<file path="src/rtl/lsm_sequencer.sv">
// lsm_sequencer: Load/Store-Multiple sequencer beside the microprogrammed
// control unit. Walks the IR register list in ascending order, supplying the
// register number and memory address of each transfer plus the Rn write-back
// value, and flags pending/last transfer for microbranching.
//
// Ports:
//   CLK, RESET      clock (rising edge), synchronous active-high reset
//   LSM_EN, LSM_IN  command strobe and command (HOLD/LOAD/NEXT/CLEAR, 1xx = HOLD)
//   REG_LIST, PU    IR[15:0] register list, IR[24:23] {P,U}
//   BASE            base register value Rn
//   LSM_DETECT      a transfer is pending
//   LSM_END         current transfer is the last one, or sequence finished
//   REG_NUM, ADDR   register number / memory address of the current transfer
//   WB_ADDR         Rn write-back value
//   COUNT           transfers remaining, including the current one
module lsm_sequencer #(
    parameter int ADDR_W = 32,
    parameter int LIST_W = 16,
    parameter int STEP   = 4
) (
    input  logic                      CLK,
    input  logic                      RESET,
    input  logic                      LSM_EN,
    input  logic [2:0]                LSM_IN,
    input  logic [LIST_W-1:0]         REG_LIST,
    input  logic [1:0]                PU,
    input  logic [ADDR_W-1:0]         BASE,
    output logic                      LSM_DETECT,
    output logic                      LSM_END,
    output logic [$clog2(LIST_W)-1:0] REG_NUM,
    output logic [ADDR_W-1:0]         ADDR,
    output logic [ADDR_W-1:0]         WB_ADDR,
    output logic [$clog2(LIST_W):0]   COUNT
);

    localparam int RN_W  = $clog2(LIST_W);
    localparam int CNT_W = RN_W + 1;

    typedef enum logic [1:0] {IDLE, ACTIVE, DONE} state_t;

    state_t              state, state_nx;
    logic [LIST_W-1:0]   pending, pending_nx;
    logic [ADDR_W-1:0]   addr, addr_nx;
    logic [ADDR_W-1:0]   wb_addr, wb_addr_nx;
    logic [CNT_W-1:0]    count, count_nx;

    logic [CNT_W-1:0]    n;
    logic [ADDR_W-1:0]   span;
    logic [LIST_W-1:0]   pending_dec;
    logic                found;

    // State and datapath registers
    always_ff @(posedge CLK) begin
        if (RESET) begin
            state   <= IDLE;
            pending <= '0;
            addr    <= '0;
            wb_addr <= '0;
            count   <= '0;
        end else begin
            state   <= state_nx;
            pending <= pending_nx;
            addr    <= addr_nx;
            wb_addr <= wb_addr_nx;
            count   <= count_nx;
        end
    end

    // Next-state and next-datapath logic
    always_comb begin
        n = '0;
        for (int unsigned i = 0; i < LIST_W; i++) begin
            n = n + CNT_W'(REG_LIST[i]);
        end
        span        = ADDR_W'(n) * ADDR_W'(STEP);
        pending_dec = pending & (pending - LIST_W'(1));

        state_nx   = state;
        pending_nx = pending;
        addr_nx    = addr;
        wb_addr_nx = wb_addr;
        count_nx   = count;

        if (LSM_EN && !LSM_IN[2]) begin
            case (LSM_IN[1:0])
                2'b01: begin
                    pending_nx = REG_LIST;
                    count_nx   = n;
                    if (n == '0) begin
                        state_nx   = DONE;
                        addr_nx    = BASE;
                        wb_addr_nx = BASE;
                    end else begin
                        state_nx = ACTIVE;
                        case (PU)
                            2'b01: begin addr_nx = BASE;                       wb_addr_nx = BASE + span; end
                            2'b11: begin addr_nx = BASE + ADDR_W'(STEP);       wb_addr_nx = BASE + span; end
                            2'b00: begin addr_nx = BASE - span + ADDR_W'(STEP); wb_addr_nx = BASE - span; end
                            default: begin addr_nx = BASE - span;              wb_addr_nx = BASE - span; end
                        endcase
                    end
                end
                2'b10: begin
                    if (state == ACTIVE) begin
                        pending_nx = pending_dec;
                        count_nx   = count - CNT_W'(1);
                        // Address freezes on the final transfer so DONE still shows it
                        if (pending_dec == '0) begin
                            state_nx = DONE;
                        end else begin
                            addr_nx = addr + ADDR_W'(STEP);
                        end
                    end
                end
                2'b11: begin
                    state_nx   = IDLE;
                    pending_nx = '0;
                    addr_nx    = '0;
                    wb_addr_nx = '0;
                    count_nx   = '0;
                end
                default: ;
            endcase
        end
    end

    // Output decode from registered state only
    always_comb begin
        REG_NUM = '0;
        found   = 1'b0;
        for (int unsigned i = 0; i < LIST_W; i++) begin
            if (pending[i] && !found) begin
                REG_NUM = RN_W'(i);
                found   = 1'b1;
            end
        end
        LSM_DETECT = (state == ACTIVE);
        LSM_END    = ((state == ACTIVE) && (count == CNT_W'(1))) || (state == DONE);
        ADDR       = addr;
        WB_ADDR    = wb_addr;
        COUNT      = count;
    end

endmodule

</file>
<file path="config.mk">
export PLATFORM = ihp-sg13g2
export DESIGN_NAME = lsm_sequencer
export DESIGN_NICKNAME = d
export VERILOG_FILES = /design/src/rtl/lsm_sequencer.sv
export SDC_FILE = /design/constraint.sdc
export NUM_CORES = 1
export LEC_CHECK = 0
export ABC_CLOCK_PERIOD_IN_PS = 4500
export CAP_MARGIN = 25
export CORE_MARGIN = 17
export CORE_UTILIZATION = 30
export CTS_CLUSTER_DIAMETER = 120
export CTS_CLUSTER_SIZE = 6
export DETAILED_ROUTE_END_ITERATION = 12
export DONT_BUFFER_PORTS = 1
export GPL_TIMING_DRIVEN = 0
export SYNTH_ARGS = -nofsm -noshare
export SYNTH_HDL_FRONTEND = slang
export SYNTH_SLANG_ARGS = --single-unit
</file>
<file path="constraint.sdc">
create_clock -name CLK -period 4.5 [get_ports CLK]
set_input_delay 0.675 -clock CLK [delete_from_list [all_inputs] [get_ports CLK]]
set_output_delay 0.675 -clock CLK [all_outputs]
set_load 0.02 [all_outputs]
</file>
==> reports/qor.csv <==
metric,value,unit
outcome,"complete, but fails checks",
violated checks,fanout limit,
post-synthesis sequential area ratio,0.255,
CP startpoint kind,input pin,
post-cts sizing count,0,
crit path buf inv count,8,
crit path time final,4.25,ns
R2R cell count,21,
H-tree Lvls,4,
ANT nets after route,0,
Final Non-Filler Cells,1572,
Die X,270,um
clk buf depth,2,
maximum number of pins on one net before global-route repair,17,
max-slew violations,0,
Synth Instances,1377,
initial antenna violation count,0,
n_taps,0,
number of I/O pins,131,
max incr delay on CP,0.38,ns
share of cells above drive strength 1,0.0388,
Final Hold Vio Count,0,
CTS buffer count,17,
WL Metal2,22.8,mm
WL per Instance,33.2,um
Fmax,0.235,GHz
CP required,4.68,ns
initial core utilization,0.308,
area delta synth->final,12.2,%
slowest cell on the critical path,nor4_1,
leak pwr,2.27,uW
worst-margin pin slew,0.466,ns
drt drc,0,
core area,54200,um^2
skew final,0.00404,ns
clk slew on worst S/H paths,0.03,ns
Inst Count DP,1538,
GPL Wtd Cong,0.530,
Setup Viol. Count Final,0,
"Worst Path Class, Setup",in -> reg,
maximum vdd drop,2.98,mV
FF-to-FF End,ADDR[27],
Max Used Layer,Metal5,
synthesized flop and latch total,87,
clock root buffer,buf_8,
vias in the first global route,10400,
DP Wirelength,43.5,mm
max-fanout violation count,1,
Hold Crit Endpoint,state[0],
Reg-to-Reg Start,pending[0],
Post-layout nets,1621,
most frequent cells in the layout,"187 x buf_1, 180 x o21ai_1, 145 x nor2_1, 128 x nand2_1, 104 x a21oi_1",
FF-to-FF setup slack,1.15,ns
first-pass GRT wire length,76.2,mm
Metal3 wire len,24.7,mm
CP max FO,8,
aggregate global routing overflow,0,
worst min path class,reg -> reg,
CP most frequent cell,o21ai_1,
TritonCTS clock tree,done,
DR pass1 iterations,5,
cell area after synthesis,16700,um^2
power per cell area,146,nW/um^2
Routed Metal4 length,4.47,mm
via count,10800,
die area,72800,um^2
Total Routing Usage GR,0.0928,
"leading cell type in the layout, fill and taps excluded",buf_1,
quantity of I/O buffers inserted on ports,0,
Setup TNS,0,ns
hold_sp,state[0],
die height,270,um
Final Routed Wirelength,52.2,mm
worst path arrival time,4.44,ns
clk sinks,87,
Netlist cell types,37,
Syn. warnings,1,
Clock Latency Late Sink,0.31,ns
starting DRC count in detailed routing,1018,
max_cap viols,0,
syn_area_per_cell,12.1,um^2
hold path cells,2,
crit end category,register,
Slew HR,0.814,
Via density,6.88,
number of antenna diodes,0,
CP top delay family,compound AO/OA/AOI/OAI gates,
final period utilization,0.945,
# rows,61,
-- final cells by class --
type / instances / area, um^2
Fill cell: 3678 / 35500
Multi-Input combinational cell: 1111 / 11100
Sequential cell: 87 / 4260
Buffer: 129 / 1090
Clock buffer: 17 / 749
Tie cell: 87 / 631
Timing Repair Buffer: 83 / 606
Inverter: 49 / 267
Clock inverter: 9 / 49.0
-- per-stage QoR --
step                area [um^2]  hold slack [ns]  worst slack (ns)  total power, uW  utilization
finish                    18700            0.312             0.246             2740        0.345
global route              18700            0.328          -0.00795             2860        0.345
CTS                       18700            0.309             0.191             2730        0.344
detailed placement        17900            0.301            -0.122             1910        0.329
global placement          17300            0.299             0.243             1870        0.319
floorplan                 17300            0.287             0.766             1700            -
-- kinds of logic after synthesis --
logic type	Yosys count	synth area share
flops	87	0.255
xor+xnor	91	0.0792
other cells	1	0.000435
mux	29	0.0315
simple gates	590	0.314
buf+inv	178	0.0812
compound gates	401	0.238
-- worst max-delay path by stage --
stage,end,start,depth (start not counted),slack [ns]
after floorplan,ADDR[30],REG_LIST[13],24,0.77
after global placement,ADDR[30],REG_LIST[15],24,0.24
after detailed placement,ADDR[30],REG_LIST[3],27,-0.12
after CTS,ADDR[30],REG_LIST[3],27,0.19
after global routing,ADDR[30],REG_LIST[3],27,-0.008
final,ADDR[21],REG_LIST[3],26,0.25
-- metal layers --
metal   vias up  track usage
Metal4       22      0.00536
Metal3      555        0.158
Metal5        -            0
Metal2     5049        0.214
Metal1     5184            -
-- power breakdown --
part           internal, uW  total [uW]  switching (uW)
Clock                   539         818             277
Combinational           295         809             514
Sequential             1080        1110            32.3
-- synth_stat cells --
| library cell | instances | area share |
|---|---|---|
| xor2_1 | 16 | 0.014 |
| buf_2 | 11 | 0.0060 |
| nor4_1 | 20 | 0.013 |
| a221oi_1 | 17 | 0.015 |
| xnor2_1 | 75 | 0.065 |
| nor3_2 | 2 | 0.0020 |
| o21ai_1 | 180 | 0.098 |
| a21o_1 | 25 | 0.019 |
| nor3_1 | 70 | 0.038 |
| and2_1 | 32 | 0.017 |
| a21oi_2 | 5 | 0.0044 |
| a21oi_1 | 104 | 0.057 |
| tiehi | 1 | 0.00044 |
| or4_1 | 8 | 0.0070 |
| nand2_2 | 2 | 0.0013 |
| dfrbpq_1 | 87 | 0.26 |
| and3_1 | 13 | 0.0099 |
| nor4_2 | 6 | 0.0078 |
| nand3b_1 | 9 | 0.0069 |
| nand2_1 | 128 | 0.056 |
| nand4_1 | 17 | 0.011 |
| nand3_1 | 51 | 0.028 |
| a21o_2 | 1 | 0.00087 |
| buf_8 | 5 | 0.0071 |
| nor2b_2 | 1 | 0.00076 |
| or2_1 | 27 | 0.015 |
| nor2b_1 | 12 | 0.0065 |
| and4_1 | 5 | 0.0044 |
| inv_1 | 49 | 0.016 |
| buf_4 | 7 | 0.0061 |
| nor2_1 | 145 | 0.063 |
| a22oi_1 | 69 | 0.045 |
| nor2_2 | 2 | 0.0013 |
| or3_1 | 16 | 0.012 |
| mux2_1 | 29 | 0.032 |
| buf_1 | 106 | 0.046 |
| nand2b_1 | 24 | 0.013 |
-- registers in the layout, summed over array words and instances, names as in the netlist --
register / cells
ADDR: 32
pending: 16
COUNT: 5
state: 2
WB_ADDR: 32
-- what timing repair did --
action | in CTS | in global routing
endpoints found under the hold margin | 0 | 0
setup buffers | 0 | 8
setup endpoints to repair | 0 | 15
hold buffers | 0 | 0
-- worst min-delay path, cell delays in order, from the launching register on --
cell,delay (ns)
dfrbpq_1,0.18
nand2_1,0.04
a21oi_1,0.05
(Power assumes the default switching activity.)
